<file path="src/rtl/seq_alu.sv">
// seq_alu: clocked ALU with registered 2*WIDTH result (HI:LO).
// Single-cycle ops: ADD, SUB, AND, OR, SHR, SHRA, SHL, ROR, ROL, NEG, NOT.
// Iterative ops: signed MUL (Booth radix-2) and signed DIV (restoring).
//
// Ports:
//   clock        rising-edge clock
//   clear        synchronous active-high reset
//   start        one-cycle request, sampled only in IDLE
//   select[4:0]  opcode, sampled with start
//   A, B         operands, sampled with start
//   busy         high from the cycle after an accepted iterative start until done
//   done         one-cycle pulse; Z is valid from this cycle
//   Z            registered result, HI = Z[2W-1:W], LO = Z[W-1:0]
//   div_by_zero  set with done for DIV with B==0; cleared by the next accepted start
//
// Handshake: start is accepted only when the FSM is in IDLE; a start seen while
// busy or in DONE is dropped (no queueing). Operands and opcode are captured at
// the accepting edge, so they may change freely afterwards. Every accepted start
// produces exactly one done pulse unless clear intervenes.
// The FSM state is kept in the named signal 'state' for debug visibility.
module seq_alu #(
    parameter int WIDTH = 32,
    parameter int SHW   = $clog2(WIDTH)
) (
    input  logic               clock,
    input  logic               clear,
    input  logic               start,
    input  logic [4:0]         select,
    input  logic [WIDTH-1:0]   A,
    input  logic [WIDTH-1:0]   B,
    output logic               busy,
    output logic               done,
    output logic [2*WIDTH-1:0] Z,
    output logic               div_by_zero
);
    localparam int CW = SHW + 1;

    localparam logic [4:0] OP_ADD  = 5'b00000;
    localparam logic [4:0] OP_SUB  = 5'b00001;
    localparam logic [4:0] OP_AND  = 5'b00010;
    localparam logic [4:0] OP_OR   = 5'b00011;
    localparam logic [4:0] OP_SHR  = 5'b00100;
    localparam logic [4:0] OP_SHRA = 5'b00101;
    localparam logic [4:0] OP_SHL  = 5'b00110;
    localparam logic [4:0] OP_ROR  = 5'b00111;
    localparam logic [4:0] OP_ROL  = 5'b01000;
    localparam logic [4:0] OP_MUL  = 5'b01001;
    localparam logic [4:0] OP_DIV  = 5'b01010;
    localparam logic [4:0] OP_NEG  = 5'b01110;
    localparam logic [4:0] OP_NOT  = 5'b01111;

    typedef enum logic [2:0] {IDLE, MUL_ITER, DIV_ITER, FIXUP, DONE} state_t;

    state_t           state;
    logic [CW-1:0]    count;
    // acc_hi is one bit wider than an operand so Booth add/sub of the
    // most-negative multiplicand cannot overflow.
    logic [WIDTH:0]   acc_hi;
    logic [WIDTH-1:0] acc_lo;
    logic [WIDTH-1:0] m_reg;
    logic             qm1;
    logic             is_div;
    logic             neg_q;
    logic             neg_r;

    logic [SHW-1:0]   amt;
    logic [SHW-1:0]   amt_neg;
    logic [WIDTH-1:0] quick_lo;
    logic [WIDTH-1:0] abs_a;
    logic [WIDTH-1:0] abs_b;
    logic [WIDTH:0]   m_ext;
    logic [WIDTH:0]   booth_sum;
    logic [WIDTH:0]   booth_hi;
    logic [WIDTH-1:0] booth_lo;
    logic [WIDTH:0]   rem_shift;
    logic [WIDTH:0]   rem_trial;
    logic [WIDTH:0]   div_hi;
    logic [WIDTH-1:0] div_lo;
    logic [WIDTH-1:0] fix_q;
    logic [WIDTH-1:0] fix_r;

    // Single-cycle datapath.
    always_comb begin
        amt      = B[SHW-1:0];
        // Rotate-left by n equals rotate-right by (WIDTH - n) mod WIDTH.
        amt_neg  = -amt;
        quick_lo = '0;
        case (select)
            OP_ADD:  quick_lo = A + B;
            OP_SUB:  quick_lo = A - B;
            OP_AND:  quick_lo = A & B;
            OP_OR:   quick_lo = A | B;
            OP_SHR:  quick_lo = A >> amt;
            OP_SHRA: quick_lo = $signed(A) >>> amt;
            OP_SHL:  quick_lo = A << amt;
            OP_ROR:  quick_lo = WIDTH'({A, A} >> amt);
            OP_ROL:  quick_lo = WIDTH'({A, A} >> amt_neg);
            OP_NEG:  quick_lo = -A;
            OP_NOT:  quick_lo = ~A;
            default: quick_lo = '0;
        endcase
        abs_a = A[WIDTH-1] ? -A : A;
        abs_b = B[WIDTH-1] ? -B : B;
    end

    // One Booth radix-2 step: add/sub multiplicand by {Q0, Q-1}, then
    // arithmetic shift of {acc_hi, acc_lo, qm1} right by one.
    always_comb begin
        m_ext = {m_reg[WIDTH-1], m_reg};
        case ({acc_lo[0], qm1})
            2'b01:   booth_sum = acc_hi + m_ext;
            2'b10:   booth_sum = acc_hi - m_ext;
            default: booth_sum = acc_hi;
        endcase
        booth_hi = {booth_sum[WIDTH], booth_sum[WIDTH:1]};
        booth_lo = {booth_sum[0], acc_lo[WIDTH-1:1]};
    end

    // One restoring-division step on magnitudes: acc_hi holds the partial
    // remainder, acc_lo shifts the dividend out and the quotient in.
    always_comb begin
        rem_shift = {acc_hi[WIDTH-1:0], acc_lo[WIDTH-1]};
        rem_trial = rem_shift - {1'b0, m_reg};
        if (rem_trial[WIDTH]) begin
            div_hi = rem_shift;
            div_lo = {acc_lo[WIDTH-2:0], 1'b0};
        end else begin
            div_hi = rem_trial;
            div_lo = {acc_lo[WIDTH-2:0], 1'b1};
        end
        // Quotient truncates toward zero; remainder takes the dividend's sign.
        fix_q = neg_q ? -acc_lo : acc_lo;
        fix_r = neg_r ? -acc_hi[WIDTH-1:0] : acc_hi[WIDTH-1:0];
    end

    always_ff @(posedge clock) begin
        if (clear) begin
            state       <= IDLE;
            count       <= '0;
            acc_hi      <= '0;
            acc_lo      <= '0;
            m_reg       <= '0;
            qm1         <= 1'b0;
            is_div      <= 1'b0;
            neg_q       <= 1'b0;
            neg_r       <= 1'b0;
            busy        <= 1'b0;
            done        <= 1'b0;
            Z           <= '0;
            div_by_zero <= 1'b0;
        end else begin
            case (state)
                IDLE: begin
                    if (start) begin
                        div_by_zero <= 1'b0;
                        if (select == OP_MUL) begin
                            acc_hi <= '0;
                            acc_lo <= A;
                            m_reg  <= B;
                            qm1    <= 1'b0;
                            is_div <= 1'b0;
                            count  <= CW'(WIDTH);
                            busy   <= 1'b1;
                            state  <= MUL_ITER;
                        end else if (select == OP_DIV && B != '0) begin
                            acc_hi <= '0;
                            acc_lo <= abs_a;
                            m_reg  <= abs_b;
                            qm1    <= 1'b0;
                            neg_q  <= A[WIDTH-1] ^ B[WIDTH-1];
                            neg_r  <= A[WIDTH-1];
                            is_div <= 1'b1;
                            count  <= CW'(WIDTH);
                            busy   <= 1'b1;
                            state  <= DIV_ITER;
                        end else if (select == OP_DIV) begin
                            Z           <= {A, {WIDTH{1'b1}}};
                            div_by_zero <= 1'b1;
                            done        <= 1'b1;
                            state       <= DONE;
                        end else begin
                            Z     <= {{WIDTH{1'b0}}, quick_lo};
                            done  <= 1'b1;
                            state <= DONE;
                        end
                    end
                end
                MUL_ITER: begin
                    acc_hi <= booth_hi;
                    acc_lo <= booth_lo;
                    qm1    <= acc_lo[0];
                    count  <= count - CW'(1);
                    if (count == CW'(1)) state <= FIXUP;
                end
                DIV_ITER: begin
                    acc_hi <= div_hi;
                    acc_lo <= div_lo;
                    count  <= count - CW'(1);
                    if (count == CW'(1)) state <= FIXUP;
                end
                FIXUP: begin
                    Z     <= is_div ? {fix_r, fix_q} : {acc_hi[WIDTH-1:0], acc_lo};
                    busy  <= 1'b0;
                    done  <= 1'b1;
                    state <= DONE;
                end
                DONE: begin
                    done  <= 1'b0;
                    state <= IDLE;
                end
                default: state <= IDLE;
            endcase
        end
    end
endmodule

</file>
<file path="config.mk">
export PLATFORM = asap7
export DESIGN_NAME = seq_alu
export DESIGN_NICKNAME = d
export VERILOG_FILES = /design/src/rtl/seq_alu.sv
export SDC_FILE = /design/constraint.sdc
export NUM_CORES = 1
export LEC_CHECK = 0
export ABC_CLOCK_PERIOD_IN_PS = 473
export BUFFER_PORTS_ARGS = -buffer_cell BUFx4_ASAP7_75t_R
export CORE_MARGIN = 1
export CORE_UTILIZATION = 50
export CORNER = BC
export DETAILED_ROUTE_END_ITERATION = 16
export GPL_TIMING_DRIVEN = 0
export PLACE_DENSITY = 0.72
export RECOVER_POWER = 100
export SYNTH_ARGS = -nofsm -noshare
export SYNTH_HDL_FRONTEND = slang
export SYNTH_SLANG_ARGS = --single-unit
</file>
<file path="constraint.sdc">
# times in ps, capacitances in fF
create_clock -name clock -period 473 [get_ports clock]
set_input_delay 47.3 -clock clock [delete_from_list [all_inputs] [get_ports clock]]
set_output_delay 47.3 -clock clock [all_outputs]
set_load 2 [all_outputs]
</file>
<file path="asap7_excerpts/config.mk">
# Excerpt of asap7/config.mk
# The design's config.mk overrides what is set with ?=.
export DONT_USE_CELLS          = *x1p*_ASAP7* *xp*_ASAP7*
export DONT_USE_CELLS          += SDF* ICG*
export IO_PLACER_H             ?= M4
export IO_PLACER_V             ?= M5
export PLACE_DENSITY ?= 0.60
export MIN_ROUTING_LAYER       ?= M2
export MIN_CLK_ROUTING_LAYER   ?= M4
export MAX_ROUTING_LAYER       ?= M7
</file>
<file path="asap7_excerpts/tech.lef">
# Excerpt of asap7/lef/asap7_tech_1x_201209.lef
LAYER M2
  TYPE ROUTING ;
  DIRECTION HORIZONTAL ;
  WIDTH 0.018 ;
  PITCH 0.045 0.036 ;
END M2
LAYER M3
  TYPE ROUTING ;
  DIRECTION VERTICAL ;
  PITCH 0.036 ;
  WIDTH 0.018 ;
END M3
LAYER M4
  TYPE ROUTING ;
  DIRECTION HORIZONTAL ;
  PITCH 0.048 ;
  WIDTH 0.024 ;
END M4
LAYER M5
  TYPE ROUTING ;
  DIRECTION VERTICAL ;
  PITCH 0.048 ;
  WIDTH 0.024 ;
END M5
LAYER M6
  TYPE ROUTING ;
  DIRECTION HORIZONTAL ;
  PITCH 0.064 ;
  WIDTH 0.032 ;
END M6
LAYER M7
  TYPE ROUTING ;
  DIRECTION VERTICAL ;
  PITCH 0.064 ;
  WIDTH 0.032 ;
  TYPE ROUTING ;
  DIRECTION VERTICAL ;
END M7
# Excerpt of asap7/lef/asap7sc7p5t_28_R_1x_220121a.lef
SITE asap7sc7p5t
  CLASS CORE ;
  SIZE 0.054 BY 0.270 ;
END asap7sc7p5t
</file>
<file path="asap7_excerpts/setRC.tcl">
# Excerpt of asap7/setRC.tcl
# Resistance in kohm and capacitance in fF, per um of wire. Final timing uses extracted values instead.
set_layer_rc -layer M2 -resistance 4.62311E-02 -capacitance 1.84542E-01
set_layer_rc -layer M3 -resistance 3.63251E-02 -capacitance 1.53955E-01
set_layer_rc -layer M4 -resistance 2.03083E-02 -capacitance 1.89434E-01
set_layer_rc -layer M5 -resistance 1.93005E-02 -capacitance 1.71593E-01
set_layer_rc -layer M6 -resistance 1.18619E-02 -capacitance 1.76146E-01
set_layer_rc -layer M7 -resistance 1.25311E-02 -capacitance 1.47030E-01
set_wire_rc -signal -resistance 3.23151E-02 -capacitance 1.73323E-01
set_wire_rc -clock -resistance 5.13971E-02 -capacitance 1.44549E-01
</file>
<file path="asap7_excerpts/cells.lib">
/* Parts of the Liberty data used for synthesis and timing (excerpt, values as in the source). It
   holds, for a selection of cell families, the type with the most instances after synthesis (run
   1). It also covers part of the worst setup path after synthesis (run 1). Delay tables are given
   for some arcs of that path, cut to the rows and columns near its slews and loads. Of an arc's
   conditions, only those that set its delay on the path are kept. The other tables are samples, cut
   to their first index points. Units and nominal conditions, the same in each file, are given once.
   Everything else is left out. */
/* asap7/lib/NLDM/asap7sc7p5t_AO_RVT_FF_nldm_211120.lib.gz */
library (asap7sc7p5t_AO_RVT_FF_nldm_211120) {
  delay_model : table_lookup;
  capacitive_load_unit (1,ff);
  leakage_power_unit : "1pW";
  time_unit : "1ps";
  voltage_unit : "1V";
  nom_temperature : 0;
  nom_voltage : 0.77;
  operating_conditions (PVT_0P77V_0C) {
    process : 1;
    temperature : 0;
    voltage : 0.77;
  }
  lu_table_template (delay_template_7x7_x1) {
    variable_1 : input_net_transition;
    variable_2 : total_output_net_capacitance;
  }
  power_lut_template (power_template_7x7_x1) {
    variable_1 : input_transition_time;
    variable_2 : total_output_net_capacitance;
  }
  cell (AO21x1_ASAP7_75t_R) {
    area : 0.08748;
    leakage_power () {
      value : 82.0151;
    }
    pin (Y) {
      direction : output;
      function : "(A1 * A2) + (B)";
      internal_power () {
        related_pin : "B";
        when : "(!A1 * !A2)";
        rise_power (power_template_7x7_x1) {
          index_1 ("5, 10");
          index_2 ("0.72, 1.44, 2.88");
          values ( \
            "0.124563, 0.130423, 0.135505", \
            "0.118582, 0.123404, 0.128664" \
          );
        }
      }
    }
    pin (A1) {
      direction : input;
      capacitance : 0.620008;
    }
    pin (A2) {
      direction : input;
      capacitance : 0.634173;
    }
    pin (B) {
      direction : input;
      capacitance : 0.634463;
    }
  }
  cell (AO221x1_ASAP7_75t_R) {
    area : 0.1458;
    pin (Y) {
      direction : output;
      function : "(A1 * A2) + (B1 * B2) + (C)";
      timing () {
        related_pin : "B1";
        timing_sense : positive_unate;
        timing_type : combinational;
        when : "(A1 * !A2 * B2 * !C)";
        cell_rise (delay_template_7x7_x1) {
          index_1 ("10, 20");
          index_2 ("0.72, 1.44, 2.88");
          values ( \
            "18.2913, 20.8882, 25.3343", \
            "21.0983, 23.6875, 28.1323" \
          );
        }
      }
    }
    pin (A1) {
      direction : input;
      capacitance : 0.524398;
    }
    pin (A2) {
      direction : input;
      capacitance : 0.490212;
    }
    pin (B1) {
      direction : input;
      capacitance : 0.570435;
    }
    pin (B2) {
      direction : input;
      capacitance : 0.537586;
    }
    pin (C) {
      direction : input;
      capacitance : 0.534412;
    }
  }
}
/* asap7/lib/NLDM/asap7sc7p5t_INVBUF_RVT_FF_nldm_220122.lib.gz */
library (asap7sc7p5t_INVBUF_RVT_FF_nldm_211120) {
  lu_table_template (delay_template_7x7_x1) {
    variable_1 : input_net_transition;
    variable_2 : total_output_net_capacitance;
  }
  cell (BUFx2_ASAP7_75t_R) {
    area : 0.0729;
    leakage_power () {
      value : 86.9786;
    }
    pin (Y) {
      direction : output;
      function : "A";
      timing () {
        related_pin : "A";
        timing_sense : positive_unate;
        timing_type : combinational;
        cell_rise (delay_template_7x7_x1) {
          index_1 ("5, 10, 20, 40");
          index_2 ("5.76, 11.52, 23.04");
          values ( \
            "19.2469, 27.0069, 42.2618", \
            "20.7855, 28.5441, 43.7948", \
            "23.4934, 31.2509, 46.5124", \
            "27.2907, 35.1222, 50.3904" \
          );
        }
      }
    }
    pin (A) {
      direction : input;
      capacitance : 0.577042;
    }
  }
}
/* asap7/lib/NLDM/asap7sc7p5t_OA_RVT_FF_nldm_211120.lib.gz */
library (asap7sc7p5t_OA_RVT_FF_nldm_211120) {
  lu_table_template (delay_template_7x7_x1) {
    variable_1 : input_net_transition;
    variable_2 : total_output_net_capacitance;
  }
  cell (OA211x2_ASAP7_75t_R) {
    area : 0.11664;
    leakage_power () {
      value : 109.87;
    }
    pin (Y) {
      direction : output;
      function : "(A1 * B * C) + (A2 * B * C)";
    }
    pin (A1) {
      direction : input;
      capacitance : 0.541166;
    }
    pin (A2) {
      direction : input;
      capacitance : 0.570419;
    }
    pin (B) {
      direction : input;
      capacitance : 0.437017;
    }
    pin (C) {
      direction : input;
      capacitance : 0.447261;
    }
  }
  cell (OA31x2_ASAP7_75t_R) {
    area : 0.2187;
    pin (Y) {
      direction : output;
      function : "(A1 * B1) + (A2 * B1) + (A3 * B1)";
      timing () {
        related_pin : "A2";
        timing_sense : positive_unate;
        timing_type : combinational;
        cell_rise (delay_template_7x7_x1) {
          index_1 ("5, 10, 20, 40");
          index_2 ("1.44, 2.88");
          values ( \
            "19.4808, 22.2113", \
            "20.7572, 23.5001", \
            "23.7169, 26.425", \
            "28.6597, 31.4174" \
          );
        }
      }
    }
    pin (A1) {
      direction : input;
      capacitance : 0.976859;
    }
    pin (A2) {
      direction : input;
      capacitance : 0.981166;
    }
    pin (A3) {
      direction : input;
      capacitance : 1.15869;
    }
    pin (B1) {
      direction : input;
      capacitance : 0.556164;
    }
  }
}
/* asap7/lib/NLDM/asap7sc7p5t_SIMPLE_RVT_FF_nldm_211120.lib.gz */
library (asap7sc7p5t_SIMPLE_RVT_FF_nldm_250407) {
  lu_table_template (delay_template_7x7) {
    variable_1 : input_net_transition;
    variable_2 : total_output_net_capacitance;
  }
  power_lut_template (power_template_7x7) {
    variable_1 : input_transition_time;
    variable_2 : total_output_net_capacitance;
  }
  cell (AND2x2_ASAP7_75t_R) {
    area : 0.08748;
    cell_leakage_power : 91.3895;
    leakage_power () {
      value : 91.3895;
    }
    pin (Y) {
      direction : output;
      function : "(A * B)";
    }
    pin (A) {
      direction : input;
      capacitance : 0.565527;
    }
    pin (B) {
      direction : input;
      capacitance : 0.577011;
    }
  }
  cell (MAJx2_ASAP7_75t_R) {
    area : 0.13122;
    pin (Y) {
      direction : output;
      function : "(A * B) + (A * C) + (B * C)";
      timing () {
        related_pin : "C";
        timing_sense : positive_unate;
        timing_type : combinational;
        when : "(A * !B)";
        cell_rise (delay_template_7x7) {
          index_1 ("5, 10, 20");
          index_2 ("1.44, 2.88, 5.76");
          values ( \
            "17.1537, 19.7419, 24.1581", \
            "18.2485, 20.8352, 25.2554", \
            "20.1717, 22.7621, 27.18" \
          );
        }
      }
    }
    pin (A) {
      direction : input;
      capacitance : 0.660089;
    }
    pin (B) {
      direction : input;
      capacitance : 1.2507;
    }
    pin (C) {
      direction : input;
      capacitance : 1.07706;
    }
  }
  cell (XNOR2x2_ASAP7_75t_R) {
    area : 0.16038;
    cell_leakage_power : 154.365;
    leakage_power () {
      value : 154.365;
    }
    pin (Y) {
      direction : output;
      function : "(A * B) + (!A * !B)";
      internal_power () {
        related_pin : "B";
        rise_power (power_template_7x7) {
          index_1 ("5, 10, 20");
          index_2 ("1.44, 2.88");
          values ( \
            "1.28126, 1.30148", \
            "1.26902, 1.28803", \
            "1.2616, 1.28099" \
          );
        }
      }
    }
    pin (A) {
      direction : input;
      capacitance : 1.08224;
    }
    pin (B) {
      direction : input;
      capacitance : 1.01434;
    }
  }
}
</file>
# After elaboration in Yosys (flattened, before gate mapping)
# Index checks and enable logic that the tools add are counted.
# classes
n_eq_ne	24
n_shift	5
muxes	49
addsub	11
bitwise_logic	5
reduce_logical	21
# op_table
op	n
one-hot mux 32 bit (11 select lines)	1
2-to-1 mux 64 bit	5
2-to-1 mux 32 bit	9
2-to-1 mux 33 bit	4
negation 32 bit	4
one-hot mux 64 bit (2 select lines)	1
right shift 64 x 5 -> 32 bit	2
one-hot mux 33 bit (3 select lines)	1
one-hot mux 32 bit (3 select lines)	1
one-hot mux 33 bit (2 select lines)	1
adder 33 bit	1
subtractor 33 x 32 -> 33 bit	1
subtractor 33 bit	1
adder 32 bit	1
AND 32 bit	1
inverter 32 bit	1
OR 32 bit	1
nonzero test 32 bit	1
left shift 32 x 5 -> 32 bit	1
right shift 32 x 5 -> 32 bit	1
>>> shifter 32 x 5 -> 32 bit	1
subtractor 32 bit	1
equality test 5 x 4 -> 1 bit, second input constant	5
equality test 5 x 3 -> 1 bit, second input constant	4
31 further kinds	65
# totals
word_cells	128
input_bits	72
register_bits	177
output_inout_bits	67

# Depth between registers and ports, before layout
# Gate-level depths: netlist (run 1).
# depth
word_depth	8
depth_mapped	18
depth_no_buf	17

# Worst setup path after synthesis (run 1)
# Ideal clock, no wire load.
# synth_timing
path_kind	input port to flip-flop
from	in B[0]
to	reg Z[28]
required_time_ps	457.9
setup_ps	15.1
arrival_time_ps	445.0
slack_ps	12.8
n_path_buf	5
path_stages	18
cell_sequence	BUFx2 > BUFx2 > BUFx2 > BUFx2 > BUFx2 > AND2x2 > XNOR2x2 > FAx1 > MAJx2 > MAJx2 > AOI211x1 > OAI21x1 > AO21x1 > AO221x1 > AND4x1 > OR3x1 > AND3x1 > OA31x2
# synth_via
elab_chain_cells	8
word_cells_on_any_way	18
classes_between	add/sub (3); eq/ne (1); shift (5); mux (6); reduce/logical (3)
# synth_lines
item	line_no	source
start: declaration	30	input logic [WIDTH-1:0] B,
negation 5 bit	86	amt_neg = -amt;
right shift 64 x 5 -> 32 bit	97	OP_ROL: quick_lo = WIDTH'({A, A} >> amt_neg);
one-hot mux 32 bit (11 select lines)	88	case (select)
2-to-1 mux 64 bit	176	end else if (select == OP_DIV) begin
2-to-1 mux 64 bit	165	end else if (select == OP_DIV && B != '0) begin
2-to-1 mux 64 bit	156	if (select == OP_MUL) begin
2-to-1 mux 64 bit	154	if (start) begin
one-hot mux 64 bit (2 select lines)	152	case (state)
end signal: assignment	177	Z <= {A, {WIDTH{1'b1}}};
end signal: assignment	182	Z <= {{WIDTH{1'b0}}, quick_lo};
end signal: assignment	202	Z <= is_div ? {fix_r, fix_q} : {acc_hi[WIDTH-1:0], acc_lo};
end: declaration	33	output logic [2*WIDTH-1:0] Z,
# Parallel ways exist; a longest one is shown, timed or not. The select of a mux whose other input is x is not followed.
# A chain may end at the register's enable or synchronous reset.

# Final worst setup path (run 1)
# Ends and elaborated chain as after synthesis.

# Use of the excerpt's cells after synthesis (run 1)
# synth_cells_by_type
cell	n	total_area_um2
AO21x1	415	36.304
BUFx2	362	26.390
XNOR2x2	335	53.727
AND2x2	294	25.719
OA211x2	285	33.242
AO221x1	131	19.100
MAJx2	53	6.955
OA31x2	17	3.718
types not in the excerpt (38)	2085	241.153
all cells	3977	446.308

# Cell delays on the worst setup path before layout (run 1)
# Ideal clock, no wire load.
# synth_launch
path_kind	input port to flip-flop
port_arrival_ps	47.3
# synth_arcs
cell	pins	edges	input_slew_ps	load_fF	cell_delay_ps
BUFx2	A->Y	rise->rise	0.0	7.20	19.6
BUFx2	A->Y	rise->rise	24.2	7.77	27.0
BUFx2	A->Y	rise->rise	26.1	6.87	26.2
BUFx2	A->Y	rise->rise	23.5	6.28	24.9
BUFx2	A->Y	rise->rise	21.8	5.89	24.0
AND2x2	A->Y	rise->rise	20.6	1.01	16.7
XNOR2x2	B->Y	rise->fall	7.6	2.24	26.6
FAx1	B->CON	fall->rise	10.8	2.32	25.0
MAJx2	B->Y	rise->rise	42.2	1.07	26.6
MAJx2	C->Y	rise->rise	8.6	1.98	18.9
AOI211x1	A1->Y	rise->fall	11.0	2.31	18.9
OAI21x1	A1->Y	fall->rise	30.5	2.93	20.9
AO21x1	A1->Y	rise->rise	27.4	2.22	19.9
AO221x1	B1->Y	rise->rise	16.6	2.28	25.3
AND4x1	D->Y	rise->rise	18.5	0.63	22.7
OR3x1	C->Y	rise->rise	10.0	1.95	15.9
AND3x1	C->Y	rise->rise	13.9	0.97	19.2
OA31x2	A2->Y	rise->rise	10.8	0.62	19.4
# synth_capture
arrival_time_ps	445.0
required_time_ps	457.9
slack_ps	12.8

==> results of run 1 <==
[worst register-to-register path: stages, from the launching register on]
cell      delay [ps]
DFFHQNx1          35
BUFx2             23
AND4x1            47
AND4x1            34
BUFx6f            17
BUFx12f           18
AOI211x1          18
OR4x1             36
OR5x1             38
OR5x1             40
OA221x2           26
OA31x2            26
OA211x2           27
AO21x2            20
XNOR2x1           16
AO21x1            16
OA211x2           25
[cells in the mapped netlist (8+ instances only)]
cell / count / area, sq um
AO21x1: 415 / 36.3
BUFx2: 362 / 26.4
XNOR2x2: 335 / 53.7
AND2x2: 294 / 25.7
OA211x2: 285 / 33.2
INVx1: 259 / 11.3
NAND2x1: 240 / 21.0
OA21x2: 217 / 22.1
OR3x1: 184 / 16.1
DFFHQNx1: 177 / 51.6
OR2x2: 136 / 11.9
NOR2x1: 135 / 11.8
AO221x1: 131 / 19.1
AND3x1: 122 / 10.7
OAI21x1: 64 / 7.46
AOI211x1: 62 / 10.8
AND4x1: 61 / 6.23
AOI21x1: 60 / 7.00
MAJx2: 53 / 6.95
XOR2x2: 52 / 8.34
OA22x2: 49 / 7.14
OR4x1: 42 / 4.29
AO32x1: 36 / 4.20
AND5x1: 23 / 2.68
AO22x1: 23 / 3.02
NOR3x1: 21 / 3.37
OA31x2: 17 / 3.72
OAI22x1: 16 / 2.33
OR5x1: 14 / 1.63
NAND3x1: 12 / 1.92
OA222x2: 11 / 1.92
AOI221x1: 10 / 2.04
AO31x2: 9 / 2.10
OA33x2: 9 / 1.31
AOI22x1: 8 / 1.17
[power by group]
group          internal (W)  switching, W
Clock              0.000381      0.000302
Sequential         0.000894      0.000146
Combinational       0.00320       0.00315
Total               0.00447       0.00360
[cells by family (layout without fill, tap and decap cells)]
group	count (synthesis)	after routing
xor+xnor	390	390
compound gates	1435	1435
buf+inv	631	779
flops	177	177
simple gates	1287	1287
fa+ha+maj	57	57
[layout make-up]
class / instances / area, sq um / area share [%]
Tap cell: 276 / 8.05 / 1.70
Sequential cell: 177 / 51.6 / 10.9
Buffer: 372 / 27.6 / 5.81
Clock buffer: 19 / 5.77 / 1.22
Multi-Input combinational cell: 3169 / 356 / 75.0
Inverter: 259 / 11.3 / 2.39
Timing Repair Buffer: 116 / 11.8 / 2.49
Clock inverter: 13 / 2.55 / 0.538
[worst min-delay path by stage]
stage                             startpoint               endpoint  depth (start not counted)  slack [ps]
after detailed placement  neg_q$_SDFFE_PP0P_     neg_q$_SDFFE_PP0P_                          1          41
final                                  start  state[1]$_SDFFE_PP0P_                          3          27
after global placement    neg_q$_SDFFE_PP0P_     neg_q$_SDFFE_PP0P_                          1          41
after CTS                              start  state[1]$_SDFFE_PP0P_                          3          18
after floorplan           neg_q$_SDFFE_PP0P_     neg_q$_SDFFE_PP0P_                          1          39
after global routing                   start  state[1]$_SDFFE_PP0P_                          3          23
[through the flow]
stage	utilization, %	TNS (ps)
6_report	53.6	0
5_1_grt	53.6	0
4_1_cts	53.6	0
3_5_place_dp	52.6	-430
3_3_place_gp	52.6	-432
2_1_floorplan	-	0
[routing by layer]
| metal | wire length [um] | track usage [%] | part of all wire [%] | vias to the layer above |
|---|---|---|---|---|
| M3 | 7540 | 36.2 | 44 | 4853 |
| M5 | 901 | 6.43 | 5.2 | 64 |
| M6 | 70 | 0.234 | 0.41 | 4 |
| M2 | 5190 | 42.4 | 30 | 22700 |
| M4 | 3490 | 10.9 | 20 | 677 |
| M1 | - | - | - | 14600 |
| M7 | 11 | 0.0882 | 0.064 | - |
[timing repair]
item	4_1_cts	5_1_grt
setup endpoints to repair	3	1
gates resized for setup	2	1
setup buffers	1	0
endpoints found under the hold margin	0	0
hold buffers	0	0
==> impl_results.md, run 1 <==
- First-pass GRT wire length: 23300 um
- Largest delay share family, worst path: buffers and inverters
- Max reg flops: 64
- Distinct cells, synth: 46
- GR Overflow Total: 0
- HP Class: primary input to flip-flop
- WL final: between 15000 and 20000 um
- Syn_nets: 4053
- CTS tree: done
- Num CTS Buffers: 17
- Most common cell on crit path: BUFx2
- Pin count of the biggest net entering global routing: 19
- CP required: 524 ps
- FMAX: 2140 MHz
- Core Box Area: ~890 sq um
- Peak VDD IR: 7.37 mV
- Vias in the first global route: about 35k
- Actual slew at the worst max-slew pin: 74.8 ps
- Main synth FF type: DFFHQNx1
- Worst setup SP type: primary input
- Antenna diode count: 0
- Area growth syn-to-layout: 6.31%
- Clk root buf: BUFx8
- Buf/Inv on CP: 6
- I/O Pins: roughly 140
- Biggest regs: Z (64), acc_hi (33)
- GPL Wtd Cong: 0.785
- Compound-cell area share of the yosys netlist: 37.6%
- Post-route ant nets: 0
- DRT iter0 DRCs: 1391
- Flops & latches, synth: roughly 180
- Clock tree buffer depth: 2
- Clock Skew: 8.90 ps
- R2r endpoint: acc_hi[26]$_SDFFE_PP0P_
- Reg2reg path depth: 16
- Status: finished clean
- Most frequent cells in the layout: AO21x1, BUFx2, XNOR2x2
- Final period util: 98.8%
- Worst setup EP type: flip-flop
- Design area: 474 sq um
- CTS sink cnt: 177
- Syn Inst Count: 3977
- Worst r2r src: m_reg[1]$_SDFFE_PP0P_
- Post-DP HPWL: 13900 um
- Sequential share of the synthesized area: 11.6%
- Critical path depth: 19
- RSZ-0062 raised after global routing: no
- Arrival time at the worst endpoint: 518 ps
- Max-Cap Viols: 0
- Dpl ws: -50.6 ps
- Power density cells: approximately 17000 nW/um^2
- Largest family of logic cells by synthesized area: compound AO/OA/AOI/OAI gates
- Total power: 0.00807 W
- # DRC: 0
- Row cnt: 110
- Depth of the CTS H-tree: 4
- Mapped Area: 446 sq um
- CP peak stage delay: ~31 ps
- Xor/xnor share of the synthesized area: 14.0%
- Die height: 31.9 um
- Cell Count Post-Placement: between 4k and 5k
- CP max stage cell: BUFx2
- DRT Pass-1 Iters: 7
- Final hold slack: 26.7 ps
- Crit-path cells: BUFx4 > BUFx2 > BUFx2 > BUFx2 > BUFx2 > BUFx2 > AND2x2 > XNOR2x2 > FAx1 > MAJx2 > MAJx2 > AOI211x1 > OAI21x1 > AO21x1 > AO221x1 > AND4x1 > OR3x1 > AND3x1 > OA31x2
- Vias per cell: just under 10
- Critical Path Sink: Z[28]$_SDFFE_PP0P_
- Syn Area/Cell: between 0.1 and 0.15 sq um
- Final Hold Violating Endpoints: 0
- Post-DP Area: 466 sq um
- Non-Filler Instances: 4401
- Clock Pin Slew Worst Setup and Hold Paths: 12 ps
- Worst setup path start: B[0]
- Min cycle time layout: 467 ps
- Max-slew headroom: around 77%
- Commonest non-fill, non-tap cell in the layout: AO21x1
- IO buf count: approximately 120
- Pins over their slew limit: 0
- Die X: around 32 um
- Largest register by flop count: Z
- Worst-path fanout max: 10
- Leakage power: ~340 nW
- Yosys Warn Count: 1
- Via Count: 43.0k
- Post-synthesis simple-gate area fraction: 26.4%
- Critical path class: primary input to flip-flop
- Final #Nets: 4188
- Post-synth ARST share: 0%
- Wire per inst: 3.91 um
- DIE AREA: 1020 sq um
- R2r setup slk: 7 ps
- Starting density of the core: 50.4%
- Total Routing Usage GR: 19.5%
- Final worst slack: 5.60 ps
- Fillcell total: 4992
- Share of cells above drive strength 1: 48.6%
- Worst-Skew Late Latency: between 60 and 70 ps
- Post-synthesis adder-cell area fraction: 1.74%
- Final setup violating endpoints: 0
Power figures use the tool's default switching activity.
==> run 2, diff against run 1 <==
--- a/config.mk
+++ b/config.mk
@@ -6,13 +6,13 @@
 export NUM_CORES = 1
 export LEC_CHECK = 0
 export ABC_CLOCK_PERIOD_IN_PS = 473
-export BUFFER_PORTS_ARGS = -buffer_cell BUFx4_ASAP7_75t_R
+export BUFFER_PORTS_ARGS = -buffer_cell BUFx2_ASAP7_75t_R
 export CORE_MARGIN = 1
 export CORE_UTILIZATION = 50
 export CORNER = BC
 export DETAILED_ROUTE_END_ITERATION = 16
 export GPL_TIMING_DRIVEN = 0
-export PLACE_DENSITY = 0.72
+export PLACE_DENSITY = 0.81
 export RECOVER_POWER = 100
 export SYNTH_ARGS = -nofsm -noshare
 export SYNTH_HDL_FRONTEND = slang
==> constraint.sdc (replaced) <==
# times in ps, capacitances in fF
create_clock -name clock -period 473 [get_ports clock]
set_input_delay 47.3 -clock clock [delete_from_list [all_inputs] [get_ports clock]]
set_output_delay 47.3 -clock clock [all_outputs]
set_load 10 [all_outputs]
==> impl_results.md, run 2 (same netlist as run 1, synthesis figures left out) <==
- Status: finished clean
- Final Hold Violating Endpoints: 0
- Post-DP HPWL: 13300 um
- DIE AREA: 1020 sq um
- Max-Cap Viols: 0
- Sequential share of power: 12.7%
- # DRC: 0
- Power density cells: between 15000 and 20000 nW/um^2
- Pins over their slew limit: 0
- Fin Setup TNS: 0 ps
- Depth of the CTS H-tree: 4
- Biggest regs: Z (64), acc_hi (33)
- CTS tree: done
- Post-route ant nets: 0
- Min cycle time layout: 469 ps
- Pin count of the biggest net entering global routing: 19
- Final setup violating endpoints: 0
- WL final: 16500 um
- DRT iter0 DRCs: between 1k and 1.5k
- Final period util: between 90% and 100%
- Critical path class: primary input to flip-flop
- Num CTS Buffers: 17
- Clock share of power: 8.1%
- Clock Skew: 19.0 ps
- Cell-internal power: between 0.004 and 0.005 W
- Combinational share of power: between 70 and 80%
- Via Count: 43.3k
- Largest register by flop count: Z
- Die X: 31.9 um
- Worst Hold Depth: 3
- Worst-path fanout max: 10
- Die height: 31.9 um
- Commonest non-fill, non-tap cell in the layout: BUFx2
- P_sw: between 0.003 and 0.004 W
- Wire per inst: about 3.8 um
- Core Box Area: ~890 sq um
- Actual slew at the worst max-slew pin: 69.9 ps
- Total Routing Usage GR: 18.7%
- DRT Pass-1 Iters: 5
- Peak VDD IR: 9.00 mV
- Sw Share: a little under half
- First-pass GRT wire length: ~23000 um
- Clk root buf: BUFx8
- Most frequent cells in the layout: BUFx2, AO21x1, XNOR2x2
- HP Class: primary input to flip-flop
- Total power: 0.00817 W
- Worst setup SP type: primary input
- GR Overflow Total: 0
- Worst-Skew Late Latency: 74 ps
- CP required: 523 ps
- IO buf count: 115
- Max reg flops: 64
- Leakage power: 339 nW
- Max-slew headroom: between 70% and 80%
- Final #Nets: approximately 4.2k
- Antenna diode count: 0
- Worst setup EP type: flip-flop
- Reg2reg path depth: 16
- Vias in the first global route: about 35k
- Row cnt: 110
- Vias per cell: between 9 and 10
- Clock tree buffer depth: 2
- Arrival time at the worst endpoint: about 520 ps
- I/O Pins: 139
- GPL Wtd Cong: 0.807
- Share of cells above drive strength 1: 48.6%
- RSZ-0062 raised after global routing: no
- Clock Pin Slew Worst Setup and Hold Paths: 13 ps
- Area growth syn-to-layout: 5.40%
- CTS sink cnt: 177
- Starting density of the core: 50.4%
- FMAX: 2130 MHz
run 2: cell type report:
type | instances | area [sq um]
multi-input combinational | 3169 | 356
inverter | 259 | 11.3
clock buffer | 18 | 5.42
fill | 4712 | 415
timing repair buffer | 116 | 8.46
sequential | 177 | 51.6
clock inverter | 14 | 2.26
tap | 276 | 8.05
buffer | 371 | 27.5
run 2: what timing repair did:
item,CTS,global route
setup buffers,1,0
hold endpoints to repair,0,0
pin swaps,0,0
setup endpoints to repair,2,1
hold buffers,0,0
resized for setup,2,0
run 2: metrics by stage:
step | worst slack (ps) | utilization [%] | instances | area [sq um] | hold slack [ps]
global route | 0.0696 | 53.1 | 4400 | 470 | 11.1
floorplan | 12.8 | - | 3977 | 446 | 38.6
global placement | -44.5 | 52.3 | 4368 | 463 | 40.7
detailed placement | -47.8 | 52.3 | 4368 | 463 | 41.0
CTS | 17.6 | 53.2 | 4401 | 471 | 14.9
finish | 4.12 | 53.1 | 4400 | 470 | 10.9
run 2: worst paths after layout:
check                              from                      end  slack, ps
setup / recovery                   B[0]       Z[28]$_SDFFE_PP0P_          4
hold / removal                    start    state[0]$_SDFFE_PP0P_         11
setup reg to reg  m_reg[0]$_SDFFE_PP0P_  acc_hi[26]$_SDFFE_PP0P_          7
hold reg to reg      neg_q$_SDFFE_PP0P_       neg_q$_SDFFE_PP0P_         43
run 2: critical path: stages:
cell      delay, ps
BUFx2            11
BUFx2            24
BUFx2            29
BUFx2            30
BUFx2            29
BUFx2            34
AND2x2           20
XNOR2x2          27
FAx1             29
MAJx2            28
MAJx2            20
AOI211x1         21
OAI21x1          24
AO21x1           22
AO221x1          28
AND4x1           23
OR3x1            18
AND3x1           21
OA31x2           21
run 2: layer usage:
metal / global-route usage, % / routed length, um
M2: 39.5 / 4550
M6: 0.191 / 83
M3: 34.8 / 7170
M4: 11.0 / 3690
M7: 0.0827 / 16
M5: 6.86 / 1020
run 2: power groups by stage:
stage	combinational (W)	clock [W]	sequential, W
final	0.00646	0.000661	0.00104
after global routing	0.00659	0.000671	0.00105
after CTS	0.00635	0.000652	0.00104
after detailed placement	0.00632	0	0.00106
after global placement	0.00628	0	0.00106
after floorplan	0.00550	0	0.00103
==> run 3, diff against run 2 <==
--- a/config.mk
+++ b/config.mk
@@ -7,6 +7,7 @@
 export LEC_CHECK = 0
 export ABC_CLOCK_PERIOD_IN_PS = 473
 export BUFFER_PORTS_ARGS = -buffer_cell BUFx2_ASAP7_75t_R
+export CORE_ASPECT_RATIO = 1.75
 export CORE_MARGIN = 1
 export CORE_UTILIZATION = 50
 export CORNER = BC
==> impl_results.md, run 3 (same netlist as run 1, synthesis figures left out) <==
- Commonest non-fill, non-tap cell in the layout: BUFx2
- Power density cells: between 15000 and 20000 nW/um^2
- Max reg flops: 64
- Most frequent cells in the layout: BUFx2, AO21x1, XNOR2x2
- Final #Nets: 4196
- Fillcell total: 4729
- Peak VDD IR: 7.45 mV
- Depth of the CTS H-tree: 4
- CP required: 533 ps
- RSZ-0062 raised after global routing: no
- Final worst slack: -3.11 ps
- Core Box Area: 888 sq um
- Worst-path fanout max: 10
- Fin Setup TNS: -3.11 ps
- GR Overflow Total: 0
- Clk root buf: BUFx8
- Area growth syn-to-layout: 5.23%
- # DRC: 0
- Share of cells above drive strength 1: about half
- Final setup violating endpoints: 1
- Vias per cell: 9.79
- DRT iter0 DRCs: 1461
- Worst setup SP type: primary input
- Worst setup EP type: flip-flop
- Clock Skew: 6.38 ps
- Biggest regs: Z (64), acc_hi (33)
- Dpl ws: -66.8 ps
- Num CTS Buffers: 25
- Row cnt: 146
- Worst-Skew Late Latency: approximately 70 ps
- WL final: 17700 um
- DIE AREA: 1020 sq um
- Failing checks: setup timing
- Pin count of the biggest net entering global routing: 20
- CTS sink cnt: 177
- FMAX: roughly 2100 MHz
- Seq. cell area: 51.6 sq um
- Antenna diode count: 0
- Status: finished with violations
- Actual slew at the worst max-slew pin: 73.9 ps
- Pins over their slew limit: 0
- Final period util: 101%
- Final hold slack: 17.8 ps
- HP Class: primary input to flip-flop
- Via Count: 43.3k
- GPL Wtd Cong: 0.895
- Clock tree buffer depth: 3
- Arrival time at the worst endpoint: 536 ps
- Die height: ~42 um
- Max-Cap Viols: 0
- Final Hold Violating Endpoints: 0
- I/O Pins: between 100 and 150
- Vias in the first global route: 37.7k
- Post-DP HPWL: between 10000 and 15000 um
- Min cycle time layout: approximately 480 ps
- Total Routing Usage GR: between 10% and 20%
- DRT Pass-1 Iters: 5
- Critical path class: primary input to flip-flop
- CTS tree: done
- Post-CTS Hold Fix Bufs: 0
- Clock Pin Slew Worst Setup and Hold Paths: 16 ps
- Max-slew headroom: 76.9%
- IO buf count: roughly 120
- Area of the multi-input gates: 356 sq um
- Leakage power: 338 nW
- First-pass GRT wire length: around 24000 um
- Post-route ant nets: 0
- Starting density of the core: around half
- Largest register by flop count: Z
- Die X: 24.6 um
- Wire per inst: 4.00 um
[run 3: cell types whose count changed in the layout (fill, tap and decap cells not counted), moves of 2 or more]
cell	before	now
INVx8	2	0
INVx6	4	1
BUFx3	5	7
INVx5	5	0
INVx3	0	4
BUFx16f	16	8
BUFx8	1	17
[run 3: final cells by class]
type / count / share of cell area, %
Clock inverter: 5 / 0.0869
Tap cell: 292 / 1.81
Sequential cell: 177 / 11.0
Timing Repair Buffer: 116 / 1.80
Buffer: 372 / 5.88
Clock buffer: 28 / 1.27
Multi-Input combinational cell: 3169 / 75.7
Inverter: 259 / 2.42
[run 3: timing repair]
item | CTS | global route
pin swaps | 0 | 0
setup buffers | 1 | 0
gates resized for setup | 2 | 4
endpoints found under the setup margin | 6 | 2
[run 3: report_power, final]
group          switching [W]  internal, W  total (W)  leakage, nW
registers           0.000160     0.000893    0.00105         28.9
logic                0.00337      0.00316    0.00653          303
clock network       0.000243     0.000346   0.000589         5.85
total                0.00377      0.00439    0.00817          338
[run 3: final timing paths]
kind,endpoint,from,cells after the start,slack (ps)
setup / recovery,Z[28]$_SDFFE_PP0P_,B[0],19,-3
hold / removal,state[1]$_SDFFE_PP0P_,start,3,18
setup reg to reg,acc_hi[29]$_SDFFE_PP0P_,acc_lo[0]$_SDFFE_PP0P_,17,8
hold reg to reg,neg_q$_SDFFE_PP0P_,neg_q$_SDFFE_PP0P_,1,41
[run 3: stage by stage]
stage                     utilization (%)  total power, W  area [sq um]  instances
after floorplan                         -         0.00653           446       3977
after global placement               52.2         0.00742           463       4384
after detailed placement             52.2         0.00746           463       4384
after CTS                            52.9         0.00804           470       4418
after global routing                 52.9         0.00829           470       4418
final                                52.9         0.00817           470       4418
[run 3: per-layer routing]
metal,GRT usage [%],vias up,wire length [um]
M1,-,14600,-
M2,30.6,22400,3900
M3,43.2,4743,8730
M4,3.66,1377,2110
M5,18.5,67,2680
M6,0.0728,32,36
M7,2.21,-,237
[run 3: worst max-delay path, cell delays in order]
cell and delay, ps:
BUFx2 11, BUFx2 26, BUFx2 31, BUFx2 30, BUFx2 31, BUFx2 31
AND2x2 19, XNOR2x2 27, FAx1 32, MAJx2 29, MAJx2 20, AOI211x1 21
OAI21x1 24, AO21x1 24, AO221x2 35, AND4x1 24, OR3x1 17, AND3x1 20
OA31x2 20
